$ cat config.mk
export PLATFORM = asap7
export DESIGN_NAME = ept_sample_packetizer
export DESIGN_NICKNAME = d
export VERILOG_FILES = /design/src/rtl/ept_sample_packetizer_pkg.sv /design/src/rtl/ept_sample_fifo.sv /design/src/rtl/ept_sample_packetizer.sv
export SDC_FILE = /design/constraint.sdc
export NUM_CORES = 1
export LEC_CHECK = 0
export ABC_AREA = 1
export ABC_CLOCK_PERIOD_IN_PS = 950
export BUFFER_PORTS_ARGS = -buffer_cell BUFx4_ASAP7_75t_R
export CORE_MARGIN = 1.5
export CORE_UTILIZATION = 35
export CORNER = TC
export DETAILED_ROUTE_END_ITERATION = 8
export PLACE_DENSITY_LB_ADDON = 0.2
export SLEW_MARGIN = 20
export SYNTH_ARGS = -nofsm -noshare
export SYNTH_HDL_FRONTEND = slang
export SYNTH_SLANG_ARGS = --single-unit
$ cat constraint.sdc
# times in ps, capacitances in fF
create_clock -name CLK -period 950 [get_ports CLK]
set_clock_uncertainty 15 [all_clocks]
set_input_delay 190 -clock CLK [delete_from_list [all_inputs] [get_ports CLK]]
set_output_delay 190 -clock CLK [all_outputs]
set_load 1 [all_outputs]
$ cat src/rtl/ept_sample_packetizer_pkg.sv
// ============================================================================
// ept_sample_packetizer_pkg : shared FSM encoding and packet framing constants
// Revision: 1.0
// ============================================================================
`default_nettype none

package ept_sample_packetizer_pkg;

  typedef enum logic [2:0] {
    ST_IDLE   = 3'd0,
    ST_HDR    = 3'd1,
    ST_SEQ    = 3'd2,
    ST_LEN    = 3'd3,
    ST_PAY_HI = 3'd4,
    ST_PAY_LO = 3'd5,
    ST_CSUM   = 3'd6
  } pkt_state_t;

  localparam logic [7:0] SYNC_BYTE_DEFAULT = 8'hA5;

  // Byte offsets of the packet fields; checksum follows the payload
  localparam int OFF_HDR     = 0;
  localparam int OFF_SEQ     = 1;
  localparam int OFF_LEN     = 2;
  localparam int OFF_PAYLOAD = 3;

  function automatic int pkt_bytes(input int samples);
    return OFF_PAYLOAD + 2 * samples + 1;
  endfunction

endpackage

`default_nettype wire

$ cat src/rtl/ept_sample_fifo.sv
// ============================================================================
// ept_sample_fifo : synchronous sample FIFO with occupancy, full and empty
// Revision: 1.0
// ============================================================================
`default_nettype none

module ept_sample_fifo #(
  parameter int DEPTH = 16,
  parameter int WIDTH = 16
) (
  input  logic                       clk,
  input  logic                       rst,
  input  logic                       wr_en,
  input  logic [WIDTH-1:0]           wr_data,
  input  logic                       rd_en,
  output logic [WIDTH-1:0]           rd_data,
  output logic [$clog2(DEPTH):0]     level,
  output logic                       full,
  output logic                       empty
);

  localparam int AW = $clog2(DEPTH);
  localparam logic [AW:0] FULL_LEVEL = (AW + 1)'(DEPTH);

  logic [WIDTH-1:0] mem [DEPTH];
  logic [AW-1:0]    wr_ptr;
  logic [AW-1:0]    rd_ptr;
  logic [AW:0]      count;
  logic             do_wr;
  logic             do_rd;

  assign full  = (count == FULL_LEVEL);
  assign empty = (count == '0);
  assign do_rd = rd_en & ~empty;
  // A write into a full FIFO still fits when the head leaves in the same cycle
  assign do_wr = wr_en & (~full | do_rd);

  assign rd_data = mem[rd_ptr];
  assign level   = count;

  always_ff @(posedge clk) begin
    if (do_wr) begin
      mem[wr_ptr] <= wr_data;
    end
  end

  always_ff @(posedge clk or posedge rst) begin
    if (rst) begin
      wr_ptr <= '0;
      rd_ptr <= '0;
      count  <= '0;
    end else begin
      if (do_wr) begin
        wr_ptr <= wr_ptr + 1'b1;
      end
      if (do_rd) begin
        rd_ptr <= rd_ptr + 1'b1;
      end
      case ({do_wr, do_rd})
        2'b10:   count <= count + 1'b1;
        2'b01:   count <= count - 1'b1;
        default: count <= count;
      endcase
    end
  end

endmodule

`default_nettype wire

$ cat src/rtl/ept_sample_packetizer.sv
// ============================================================================
// ept_sample_packetizer : buffers samples and streams framed, checksummed
// packets byte-wise into the endpoint write channel.  Revision: 1.0
// ============================================================================
`default_nettype none

module ept_sample_packetizer
  import ept_sample_packetizer_pkg::*;
#(
  parameter int         SAMPLES_PER_PKT = 8,
  parameter int         FIFO_DEPTH      = 16,
  parameter logic [7:0] SYNC_BYTE       = SYNC_BYTE_DEFAULT
) (
  input  logic                          CLK,
  input  logic                          RST,
  input  logic                          ENABLE,
  input  logic [15:0]                   SAMPLE_DATA,
  input  logic                          SAMPLE_VALID,
  output logic [7:0]                    TX_BYTE,
  output logic                          TX_VALID,
  input  logic                          TX_READY,
  output logic                          OVERFLOW,
  input  logic                          CLR_OVERFLOW,
  output logic [$clog2(FIFO_DEPTH):0]   FIFO_LEVEL,
  output logic                          BUSY
);

  localparam int LW = $clog2(FIFO_DEPTH) + 1;
  localparam logic [LW-1:0] START_LEVEL = LW'(SAMPLES_PER_PKT);
  localparam logic [7:0]    LEN_BYTE    = 8'(SAMPLES_PER_PKT);
  localparam logic [7:0]    LAST_SAMPLE = 8'(SAMPLES_PER_PKT - 1);

  pkt_state_t    state;
  pkt_state_t    next_state;
  logic [7:0]    seq;
  logic [7:0]    sent;
  logic [7:0]    csum;
  logic          overflow;
  logic [7:0]    tx_byte;
  logic          handshake;
  logic          wr_req;
  logic          pop;
  logic          ovf_set;
  logic [15:0]   head;
  logic [LW-1:0] fifo_level;
  logic          fifo_full;
  logic          fifo_empty;

  assign wr_req    = SAMPLE_VALID & ENABLE;
  assign TX_VALID  = (state != ST_IDLE);
  assign BUSY      = (state != ST_IDLE);
  assign handshake = TX_VALID & TX_READY;
  assign pop       = handshake & (state == ST_PAY_LO) & ~fifo_empty;
  assign ovf_set   = wr_req & fifo_full & ~pop;
  assign TX_BYTE   = tx_byte;
  assign OVERFLOW  = overflow;
  assign FIFO_LEVEL = fifo_level;

  ept_sample_fifo #(
    .DEPTH (FIFO_DEPTH),
    .WIDTH (16)
  ) u_fifo (
    .clk     (CLK),
    .rst     (RST),
    .wr_en   (wr_req),
    .wr_data (SAMPLE_DATA),
    .rd_en   (pop),
    .rd_data (head),
    .level   (fifo_level),
    .full    (fifo_full),
    .empty   (fifo_empty)
  );

  always_ff @(posedge CLK or posedge RST) begin
    if (RST) begin
      state <= ST_IDLE;
    end else begin
      state <= next_state;
    end
  end

  // Byte on the channel is a pure function of state, so it holds while stalled
  always_comb begin
    next_state = state;
    tx_byte    = 8'h00;
    case (state)
      ST_IDLE: begin
        if (ENABLE && (fifo_level >= START_LEVEL)) begin
          next_state = ST_HDR;
        end
      end
      ST_HDR: begin
        tx_byte = SYNC_BYTE;
        if (TX_READY) next_state = ST_SEQ;
      end
      ST_SEQ: begin
        tx_byte = seq;
        if (TX_READY) next_state = ST_LEN;
      end
      ST_LEN: begin
        tx_byte = LEN_BYTE;
        if (TX_READY) next_state = ST_PAY_HI;
      end
      ST_PAY_HI: begin
        tx_byte = head[15:8];
        if (TX_READY) next_state = ST_PAY_LO;
      end
      ST_PAY_LO: begin
        tx_byte = head[7:0];
        if (TX_READY) begin
          next_state = (sent == LAST_SAMPLE) ? ST_CSUM : ST_PAY_HI;
        end
      end
      ST_CSUM: begin
        tx_byte = csum;
        if (TX_READY) next_state = ST_IDLE;
      end
      default: begin
        next_state = ST_IDLE;
      end
    endcase
  end

  always_ff @(posedge CLK or posedge RST) begin
    if (RST) begin
      seq      <= 8'h00;
      sent     <= 8'h00;
      csum     <= 8'h00;
      overflow <= 1'b0;
    end else begin
      // A new drop outranks a clear in the same cycle
      overflow <= ovf_set | (overflow & ~CLR_OVERFLOW);
      if (handshake) begin
        if (state == ST_CSUM) begin
          csum <= 8'h00;
          seq  <= seq + 8'd1;
        end else begin
          csum <= csum ^ tx_byte;
        end
        if (state == ST_PAY_LO) begin
          sent <= (sent == LAST_SAMPLE) ? 8'h00 : sent + 8'd1;
        end
      end
    end
  end

endmodule

`default_nettype wire
==> run_results.csv, run 1 <==
group,metric,value,unit
status,outcome,"finished clean",
critical_path,crit_fanout,37,
sta,timing.fmax,1390,MHz
global_routing,globalRoute.totalOverflow,0,
sta,tns,0,ps
logic_synthesis,synth_async_sr_flop_share,0.138,
logic_synthesis,post-synth-top-count-cell,"NOR2x1",
critical_path,critical_path.cell_chain,"BUFx3 > NOR2x1 > BUFx3 > AOI21x1 > OAI21x1 > OAI21x1 > NOR2x1 > OAI21x1 > NAND2x1 > BUFx4",
cells_and_area,insertedDiodeCount,0,
logic_synthesis,ys_types,36,
floorplanning,floorplan.die.width,29.8,um
power,cellInternalPower,1280,uW
clock_tree,clock-root-buffer,"BUFx8",
clock_tree,cts.repair_timing.setup_buffer_count,0,
cells_and_area,finalNetCount,2026,
logic_synthesis,seq_area_frac_synth,0.359,
floorplanning,placeable_core_region,709,um2
critical_path,reg2regPathDepth,9,
min_path,hold_path.class,"flip-flop to flip-flop",
critical_path,internal_reg_to_reg_setup_slack,343,ps
sta,report.final.slew_viol_count,0,
clock_tree,clk_transition_reported_paths,17,ps
floorplanning,die_area,888,um2
clock_tree,clock_path_buffers,3,
drt,drt-pass1-iter-count,4,
logic_synthesis,yosys-top-cells-count,"NOR2x1 (463), AOI21x1 (453), INVx1 (324)",
power,comb_power_share,0.507,
clock_tree,cts.htree.levels,1,
drt,drt-wirelength-per-cell,2.76,um
critical_path,slowest_stage_delay_cp,81,ps
drt,residual_antenna_violating_net_count_after_detailed_routing,0,
power,power-per-cell-area,8880,nW/um2
critical_path,worst_setup_path_start,"u_fifo.rd_ptr[0]",
sta,final_hold_viol_count,0,
global_routing,grt_max_degree,77,
cells_and_area,area_of_all_sequential_standard_cells,90.2,um2
power,worst_ir_drop_vdd,2.85,mV
critical_path,crit_path_top_delay_cell,"DFFASRHQNx1",
power,clkPwrFrac,0.131,
critical_path,worstPathArrival,516,ps
global_routing,grt_pass1_vias,14900,
floorplanning,core.rowCount,98,
cells_and_area,syn2layout_area_growth,3.66,%
placed_design,placement.setup.worst_slack,328,ps
drt,route.vias.total,16500,
critical_path,timing.rr.end,"u_fifo.mem[10][2]",
cells_and_area,fillCellCount,3422,
drt,route.detailed.vias_per_inst,7.30,
power,sequentialPowerShare,0.362,
sta,fin_crit_sh,0.759,
clock_tree,cts_tree,"built",
sta,final-setup-viol-count,0,
drt,number_of_drc_violations_after_detailed_routing,0,
placed_design,gp_congestion,0.560,
logic_synthesis,post-synth-top-area-fraction,0.297,
critical_path,crit_path_end,"TX_BYTE[5]",
logic_synthesis,synth.area.top_cells,"DFFHQNx1 (30%), AOI21x1 (21%), NOR2x1 (16%)",
logic_synthesis,synth_largest_area_cell,"DFFHQNx1",
placed_design,place.detailed.instances,2225,
logic_synthesis,ys_ff_latch,297,
sta,rsz0062_at_grt,"no",
sta,worst_pin_slew,214,ps
critical_path,timing.critical_path.to_type,"output pin",
clock_tree,numClockSinks,297,
clock_tree,hold_buffers,0,
global_routing,groute.usage.overall,0.0830,
drt,wl,6240,um
placed_design,placement.io_buffers,37,
sta,final_critical_path_setup_slack,229,ps
critical_path,most_prevalent_standard_cell_on_the_critical_path,"OAI21x1",
power,power.share.switching,0.447,
drt,drt_first_iter_violations,196,
critical_path,worst-setup-path-type,"flip-flop to output pin",
clock_tree,clk_latency,92,ps
critical_path,critPathRequiredTime,745,ps
cells_and_area,post-route-cell-area,261,um2
logic_synthesis,synth_area_per_cell,0.125,um2
placed_design,dpl-instance-area,252,um2
clock_tree,tritoncts.num_buffers,19,
cells_and_area,final_cell_count_no_fill,2261,
placed_design,hpwl,3890,um
floorplanning,initial_utilization,0.355,
sta,final_period_minus_worst_setup_slack,721,ps
logic_synthesis,netlist_area,251,um2
sta,maxSlewHeadroom,0.331,
logic_synthesis,ys.warnings.count,1,
logic_synthesis,syn-instance-count,2015,
cells_and_area,multi_input_comb_area,132,um2
floorplanning,pin_count,38,
critical_path,timing.critical_path.from_type,"flip-flop",
clock_tree,post_cts.resized_instances,0,
global_routing,first_pass_grt_wire_length,9170,um
job,max_capacitance_violation_count,0,
logic_synthesis,ys_dominant_reg_cell,"DFFHQNx1",
power,p_leak,0.185,uW
floorplanning,die_h,29.8,um
power,switching_power_summed_over_all_nets,1030,uW
cells_and_area,drive_above_1_share,0.0918,
critical_path,r2r_start,"state[0]",
==> per-layer routing <==
layer / GRT usage / wire length (um) / part of all wire
M7: 0 / 0 / 0
M6: 0 / 0 / 0
M5: 0.0117 / 121 / 0.019
M4: 0.0109 / 380 / 0.061
M3: 0.168 / 3020 / 0.48
M2: 0.211 / 2720 / 0.44
==> worst min path at each step <==
stage | start | to | slack (ps) | cells past startpoint
floorplan | u_fifo.mem[11][7] | u_fifo.mem[11][7] | 46 | 3
global placement | u_fifo.mem[12][1] | u_fifo.mem[12][1] | 47 | 3
detailed placement | u_fifo.mem[11][7] | u_fifo.mem[11][7] | 48 | 3
CTS | u_fifo.mem[11][7] | u_fifo.mem[11][7] | 48 | 3
global route | u_fifo.mem[12][1] | u_fifo.mem[12][1] | 52 | 3
finish | u_fifo.mem[11][7] | u_fifo.mem[11][7] | 48 | 3
==> cell type report <==
type	instances	area share
clock inverters	5	0.00263
tie cells	41	0.00688
repair buffers	70	0.0282
clock buffers	29	0.0277
well taps	246	0.0275
flip-flops and latches	297	0.346
multi-input cells	1248	0.506
inverters	325	0.0549
==> logic make-up after synthesis <==
group,share of synthesized area
adder cells (fa/ha/maj),0.00162
other,0.000174
AND/OR/NAND/NOR,0.198
flip-flops,0.359
buffers and inverters,0.117
XOR/XNOR,0.0191
AO/OA/AOI/OAI,0.306
==> power groups by stage <==
| stage | combinational [uW] | sequential, uW | clock, uW |
|---|---|---|---|
| global route | 1240 | 850 | 317 |
| CTS | 1180 | 840 | 306 |
| finish | 1170 | 839 | 303 |
| global placement | 1170 | 853 | 0 |
| detailed placement | 1180 | 854 | 0 |
| floorplan | 1050 | 833 | 0 |
==> layout by cell type (no fill, tap or decap), types with 2 or more instances in the layout <==
master / instances
BUFx2: 4
INVx3: 2
TIEHIx1: 41
AO221x1: 4
OA21x2: 10
BUFx16f: 16
BUFx6f: 12
INVx2: 4
FAx1: 2
AOI21x1: 453
AND2x2: 13
OAI22x1: 6
BUFx3: 21
NOR2x2: 3
XOR2x2: 29
NAND2x1: 31
INVx1: 321
AO21x1: 47
AND2x4: 7
BUFx4f: 2
BUFx8: 3
BUFx10: 3
NOR2x1: 463
OR3x1: 5
BUFx4: 37
AO32x1: 5
OAI21x1: 123
AOI211x1: 12
AOI22x1: 3
DFFHQNx1: 256
NAND2x2: 11
DFFASRHQNx1: 41
AND3x1: 15
==> state kept, by name, indices dropped and copies added (netlist names) <==
| name | flops |
|---|---|
| seq | 8 |
| u_fifo.rd_ptr | 4 |
| u_fifo.level | 5 |
| csum | 8 |
| sent | 8 |
| state | 3 |
| OVERFLOW | 1 |
| u_fifo.wr_ptr | 4 |
| u_fifo.mem | 256 |
==> critical path: cells and delay by family, from the launching register on <==
family / cells / cell delay, ps
buf+inv: 3 / 154
simple gates: 3 / 88
compound gates: 4 / 87
flops: 1 / 81
==> through the flow <==
step,utilization,hold WS (ps),total power (uW)
6_report,0.368,48.2,2310
5_1_grt,0.368,52.3,2410
4_1_cts,0.367,48.3,2330
3_5_place_dp,0.356,48.3,2030
3_3_place_gp,0.356,47.2,2020
2_1_floorplan,-,45.8,1880
Power figures use the tool's default switching activity.
==> inputs of run 2 (changes only) <==
--- a/config.mk
+++ b/config.mk
@@ -5,8 +5,8 @@
 export SDC_FILE = /design/constraint.sdc
 export NUM_CORES = 1
 export LEC_CHECK = 0
-export ABC_AREA = 1
-export ABC_CLOCK_PERIOD_IN_PS = 950
+export ABC_AREA = 0
+export ABC_CLOCK_PERIOD_IN_PS = 680
 export BUFFER_PORTS_ARGS = -buffer_cell BUFx4_ASAP7_75t_R
 export CORE_MARGIN = 1.5
 export CORE_UTILIZATION = 35
==> constraint.sdc (replaced) <==
# times in ps, capacitances in fF
create_clock -name CLK -period 680 [get_ports CLK]
set_clock_uncertainty 15 [all_clocks]
set_input_delay 136 -clock CLK [delete_from_list [all_inputs] [get_ports CLK]]
set_output_delay 136 -clock CLK [all_outputs]
set_load 1 [all_outputs]
==> run 2 against run 1 <==
Effect of this change: core utilization up 0.32 points; hold slack better by 0.99 ps; cell area decreased by 19%; highest routed layer unchanged; critical endpoint is now TX_BYTE[7]; register-to-register slack got worse by 140 ps.
==> run_results.csv, run 2 <==
group,metric,value,unit
cells_and_area,syn2layout_area_growth,5.16,%
critical_path,internal_reg_to_reg_setup_slack,202,ps
logic_synthesis,ys_types,37,
floorplanning,placeable_core_region,568,um2
critical_path,slowest_stage_delay_cp,72,ps
power,sequentialPowerShare,0.435,
power,switching_power_summed_over_all_nets,834,uW
logic_synthesis,syn-instance-count,1460,
drt,detailroute.wirelength.m3,2040,um
logic_synthesis,ys.warnings.count,1,
cells_and_area,regMostFlops,"u_fifo.mem",
power,cellInternalPower,1800,uW
critical_path,worst_setup_path_start,"u_fifo.rd_ptr[0]",
global_routing,globalRoute.totalOverflow,0,
critical_path,critical_path.cell_chain,"INVx3 > BUFx3 > AO21x1 > AO222x2 > OR2x2 > OA211x2 > NAND2x1 > BUFx4",
clock_tree,clk_transition_reported_paths,17,ps
sta,maxSlewHeadroom,0.387,
logic_synthesis,ys_dominant_reg_cell,"DFFHQNx1",
global_routing,grt_max_degree,131,
logic_synthesis,synth_largest_area_cell,"DFFHQNx1",
sta,final-setup-viol-count,0,
floorplanning,core.rowCount,88,
floorplanning,pin_count,38,
clock_tree,numClockSinks,297,
cells_and_area,final_cell_count_no_fill,1647,
placed_design,gp_congestion,0.543,
placed_design,placement.io_buffers,37,
clock_tree,clock-root-buffer,"BUFx8",
global_routing,grt_pass1_vias,11200,
cells_and_area,finalNetCount,1483,
power,power.share.switching,0.317,
global_routing,first_pass_grt_wire_length,6720,um
cells_and_area,insertedDiodeCount,0,
clock_tree,clk_latency,90,ps
clock_tree,post_cts.resized_instances,0,
clock_tree,clock_path_buffers,3,
power,clkPwrFrac,0.150,
floorplanning,die_h,26.9,um
placed_design,hpwl,2650,um
drt,wl,4550,um
power,totalPowerFinal,2630,uW
power,power-per-cell-area,12500,nW/um2
critical_path,crit_path_top_delay_cell,"DFFASRHQNx1",
logic_synthesis,seq_area_frac_synth,0.450,
critical_path,worst_path_dominant_cell_family,"buffers and inverters",
drt,drt-pass1-iter-count,4,
critical_path,timing.critical_path.from_type,"flip-flop",
drt,drt_first_iter_violations,346,
sta,fin_crit_sh,0.939,
sta,worst_pin_slew,196,ps
sta,final_period_minus_worst_setup_slack,638,ps
critical_path,critPathRequiredTime,529,ps
logic_synthesis,synth_area_per_cell,0.137,um2
job,max_capacitance_violation_count,0,
logic_synthesis,post-synth-top-count-cell,"DFFHQNx1",
global_routing,groute.usage.overall,0.0732,
drt,drt-wirelength-per-cell,2.76,um
critical_path,worst-setup-path-type,"flip-flop to output pin",
drt,route.detailed.vias_per_inst,7.76,
floorplanning,initial_utilization,0.353,
power,worst_ir_drop_vdd,3.63,mV
sta,final_hold_viol_count,0,
power,p_leak,0.173,uW
sta,tns,0,ps
clock_tree,cts.htree.levels,1,
drt,residual_antenna_violating_net_count_after_detailed_routing,0,
critical_path,critPathBufInv,3,
cells_and_area,mostFrequentLayoutCell,"DFFHQNx1",
logic_synthesis,post-synth-top-area-fraction,0.372,
power,comb_power_share,0.415,
critical_path,worstPathArrival,487,ps
clock_tree,tritoncts.num_buffers,18,
cells_and_area,mostFrequentLayoutCells,"DFFHQNx1 (256), AO21x1 (248), NAND2x1 (163)",
min_path,min-delay-start,"u_fifo.mem[12][3]",
sta,hold_slack,49.2,ps
critical_path,crit_fanout,47,
cells_and_area,drive_above_1_share,0.314,
min_path,hold_path.class,"flip-flop to flip-flop",
drt,wl_m4,241,um
critical_path,r2r_start,"state[1]",
critical_path,timing.critical_path.to_type,"output pin",
sta,timing.fmax,1570,MHz
drt,number_of_drc_violations_after_detailed_routing,0,
placed_design,place.detailed.instances,1615,
logic_synthesis,ys_ff_latch,297,
clock_tree,cts_tree,"built",
logic_synthesis,synth.area.top_cells,"DFFHQNx1 (37%), AO21x1 (11%), DFFASRHQNx1 (7.8%)",
clock_tree,hold_buffers,0,
logic_synthesis,netlist_area,201,um2
floorplanning,floorplan.die.width,26.9,um
status,outcome,"finished clean",
logic_synthesis,synth_async_sr_flop_share,0.138,
drt,route.vias.total,12800,
drt,m2_length,2180,um
cells_and_area,post-route-util,0.371,
floorplanning,die_area,725,um2
logic_synthesis,yosys-top-cells-count,"DFFHQNx1 (256), AO21x1 (248), NAND2x1 (163)",
clock_tree,cts.repair_timing.setup_buffer_count,0,
sta,rsz0062_at_grt,"no",
sta,report.final.slew_viol_count,0,
cells_and_area,largest_register_ff_count,256,
run 2: kinds of logic (layout without fill, tap and decap cells):
| logic type | after synthesis | count (layout) | share of synthesized area |
|---|---|---|---|
| AOI/OAI and AO/OA | 507 | 507 | 0.255 |
| and+or+nand+nor | 481 | 481 | 0.215 |
| DFF | 297 | 297 | 0.450 |
| buffers and inverters | 144 | 115 | 0.0550 |
| xor gates and xnor gates | 27 | 27 | 0.0216 |
| adders and majority gates | 3 | 3 | 0.00269 |
| other | 1 | 41 | 0.000218 |
run 2: per-layer routing:
metal | track usage | share of wire | vias to the layer above
M2 | 0.198 | 0.48 | 7342
M5 | 0.00990 | 0.017 | 0
M7 | 0 | 0 | -
M3 | 0.137 | 0.45 | 515
M6 | 0 | 0 | 0
M4 | 0.0115 | 0.053 | 43
M1 | - | - | 4886
run 2: final timing paths:
path / depth (start not counted) / to
min in group asynchronous: 3 / sent[5]
setup / recovery: 8 / TX_BYTE[7]
setup reg to reg: 8 / u_fifo.mem[2][15]
hold reg to reg: 2 / u_fifo.mem[12][3]
max in group asynchronous: 3 / seq[6]
hold / removal: 2 / u_fifo.mem[12][3]
run 2: area by class of cell:
cell class                 count  area (um2)
clock buffer                  28        6.75
clock inverter                 4       0.539
fill                        2652         358
inverter                      27        1.28
multi-input combinational   1018        99.3
sequential                   297        90.2
tap                          176        5.13
tie                           41        1.79
timing repair buffer          56        5.90
run 2: per-stage QoR:
step                      area (um2)  worst slack (ps)
after global routing             211              29.0
final                            211              41.6
after floorplan                  202               200
after CTS                        211              61.3
after global placement           204               146
after detailed placement         204               143
run 2: worst reg2reg max path: cells and delay by family, from the launching register on:
family	cells	stage delay (ps)
AO/OA/AOI/OAI	2	67
AND/OR/NAND/NOR	4	194
flip-flops	1	90
buffers and inverters	2	95
run 2: power by group through the flow:
stage / sequential (uW) / combinational [uW] / clock [uW]
2_1_floorplan: 1130 / 974 / 0
3_3_place_gp: 1160 / 1090 / 0
3_5_place_dp: 1160 / 1090 / 0
4_1_cts: 1150 / 1100 / 399
5_1_grt: 1160 / 1150 / 415
6_report: 1140 / 1090 / 395
==> inputs of run 3 (changes only) <==
--- a/config.mk
+++ b/config.mk
@@ -8,8 +8,10 @@
 export ABC_AREA = 0
 export ABC_CLOCK_PERIOD_IN_PS = 680
 export BUFFER_PORTS_ARGS = -buffer_cell BUFx4_ASAP7_75t_R
+export CAP_MARGIN = 40
+export CORE_ASPECT_RATIO = 0.5
 export CORE_MARGIN = 1.5
-export CORE_UTILIZATION = 35
+export CORE_UTILIZATION = 30
 export CORNER = TC
 export DETAILED_ROUTE_END_ITERATION = 8
 export PLACE_DENSITY_LB_ADDON = 0.2
==> run 3 against run 2 <==
Effect of this change: sequential share of layout area up 0.24 points; via count up 3.2%; core utilization down 5.3 points; die area up 16%; hold slack better by 0.093 ps; largest power group unchanged; flip-flop and latch count unchanged; final cell count down 0.67%; first-iteration DRC count down 22%; non-clock buffer count down 1; critical endpoint is now TX_BYTE[0]; highest routed layer unchanged; clock-buffer cell count down 4; setup slack better by 1.7 ps.
==> run_results.csv, run 3 (same netlist as run 2, synthesis figures left out) <==
group,metric,value,unit
drt,maxUsedRoutingLayer,"M5",
min_path,timing.hold.worst_path_depth,2,
sta,timing.fmax,1570,MHz
sta,report.final.slew_viol_count,0,
critical_path,crit_fanout,130,
drt,wl_m4,358,um
cells_and_area,mostFrequentLayoutCells,"DFFHQNx1 (256), AO21x1 (248), NAND2x1 (163)",
clock_tree,cts.repair_timing.setup_buffer_count,0,
cells_and_area,post-route-cell-area,210,um2
cells_and_area,finalNetCount,1481,
floorplanning,placeable_core_region,660,um2
power,p_leak,0.172,uW
clock_tree,clk_transition_reported_paths,17,ps
critical_path,worst-setup-path-type,"flip-flop to output pin",
cells_and_area,insertedDiodeCount,0,
critical_path,timing.critical_path.to_type,"output pin",
status,outcome,"finished clean",
floorplanning,floorplan.die.width,39.6,um
power,totalPowerFinal,2620,uW
drt,route.vias.total,13200,
global_routing,first_pass_grt_wire_length,7040,um
critical_path,worstPathArrival,486,ps
global_routing,globalRoute.totalOverflow,0,
placed_design,gp_congestion,0.548,
job,max_capacitance_violation_count,0,
sta,worst_pin_slew,200,ps
drt,route.detailed.vias_per_inst,8.07,
global_routing,grt_pass1_vias,11500,
cells_and_area,regMostFlops,"u_fifo.mem",
placed_design,placement.io_buffers,37,
floorplanning,die_h,21.3,um
sta,final-setup-viol-count,0,
min_path,hold_end,"u_fifo.mem[10][12]",
placed_design,placement.setup.worst_slack,144,ps
cells_and_area,syn2layout_area_growth,4.57,%
sta,final_period_minus_worst_setup_slack,637,ps
global_routing,groute.usage.overall,0.0666,
clock_tree,numClockSinks,297,
drt,residual_antenna_violating_net_count_after_detailed_routing,0,
sta,rsz0062_at_grt,"no",
drt,drt-pass1-iter-count,4,
floorplanning,core.rowCount,67,
critical_path,critPathRequiredTime,529,ps
critical_path,r2r_start,"state[1]",
clock_tree,cts.htree.levels,1,
power,worst_ir_drop_vdd,3.30,mV
drt,drt_first_iter_violations,269,
clock_tree,post_cts.resized_instances,0,
floorplanning,die_area,842,um2
drt,detailroute.wirelength.m3,2110,um
cells_and_area,drive_above_1_share,0.313,
sta,fin_crit_sh,0.936,
clock_tree,tritoncts.num_buffers,17,
clock_tree,clock-root-buffer,"BUFx8",
clock_tree,hold_buffers,0,
floorplanning,pin_count,38,
sta,maxSlewHeadroom,0.373,
min_path,hold_path.class,"flip-flop to flip-flop",
drt,drt-wirelength-per-cell,2.95,um
clock_tree,clock_path_buffers,3,
global_routing,grt_max_degree,131,
cells_and_area,mostFrequentLayoutCell,"DFFHQNx1",
critical_path,timing.critical_path.from_type,"flip-flop",
drt,number_of_drc_violations_after_detailed_routing,0,
critical_path,reg2regPathDepth,11,
clock_tree,cts_tree,"built",
drt,m2_length,2210,um
drt,wl,4820,um
cells_and_area,largest_register_ff_count,256,
sta,final_hold_viol_count,0,
floorplanning,initial_utilization,0.304,
sta,final_critical_path_setup_slack,43.3,ps
placed_design,hpwl,2870,um
min_path,min-delay-start,"u_fifo.mem[10][12]",
sta,tns,0,ps
cells_and_area,post-route-util,0.318,
placed_design,dpl-instance-area,203,um2
critical_path,timing.rr.end,"u_fifo.level[3]",
clock_tree,clk_latency,91,ps
power,power-per-cell-area,12500,nW/um2
critical_path,internal_reg_to_reg_setup_slack,207,ps
## run 3: cell types whose count changed in the layout (fill, tap and decap cells not counted), sizes merged
cell     previous run  this run
BUF                84        79
INV                30        33
CKINVDC             1         0
## run 3: critical path, cell delays in order (launching register included)
cell	delay (ps)
DFFASRHQNx1	73
BUFx6f	66
AND2x2	55
AO21x1	22
AO22x1	26
OR3x1	29
OA211x2	42
NAND2x1	18
BUFx4	27
## run 3: final cells by class
cell class	count	area [um2]
Clock buffer	24	6.11
Clock inverter	6	0.510
Fill cell	2885	451
Inverter	27	1.28
Multi-Input combinational cell	1018	99.3
Sequential cell	297	90.2
Tap cell	168	4.90
Tie cell	41	1.79
Timing Repair Buffer	55	5.64
## run 3: worst max path at each step
stage,startpoint,endpoint,slack (ps),depth (start not counted)
floorplan,TX_READY,u_fifo.level[3],200,12
global placement,TX_READY,u_fifo.level[3],145,12
detailed placement,TX_READY,u_fifo.level[3],144,12
CTS,u_fifo.rd_ptr[0],TX_BYTE[0],55,8
global route,u_fifo.rd_ptr[0],TX_BYTE[0],33,8
finish,u_fifo.rd_ptr[0],TX_BYTE[0],43,8
## run 3: per-stage QoR
step / hold slack (ps) / instances
after global placement: 49.0 / 1606
final: 49.3 / 1636
after CTS: 49.5 / 1636
after floorplan: 48.0 / 1500
after detailed placement: 49.0 / 1606
after global routing: 51.0 / 1636
## run 3: power by group
group          switching (uW)  internal, uW  leakage (uW)
Combinational             467           629        0.0970
Clock                     187           191       0.00997
Sequential                190           958        0.0651
## run 3: routing by layer
| metal | global-route usage | vias up |
|---|---|---|
| M6 | 0 | 0 |
| M3 | 0.124 | 623 |
| M1 | - | 4881 |
| M5 | 0.0124 | 0 |
| M7 | 0 | - |
| M4 | 0.0130 | 60 |
| M2 | 0.175 | 7634 |
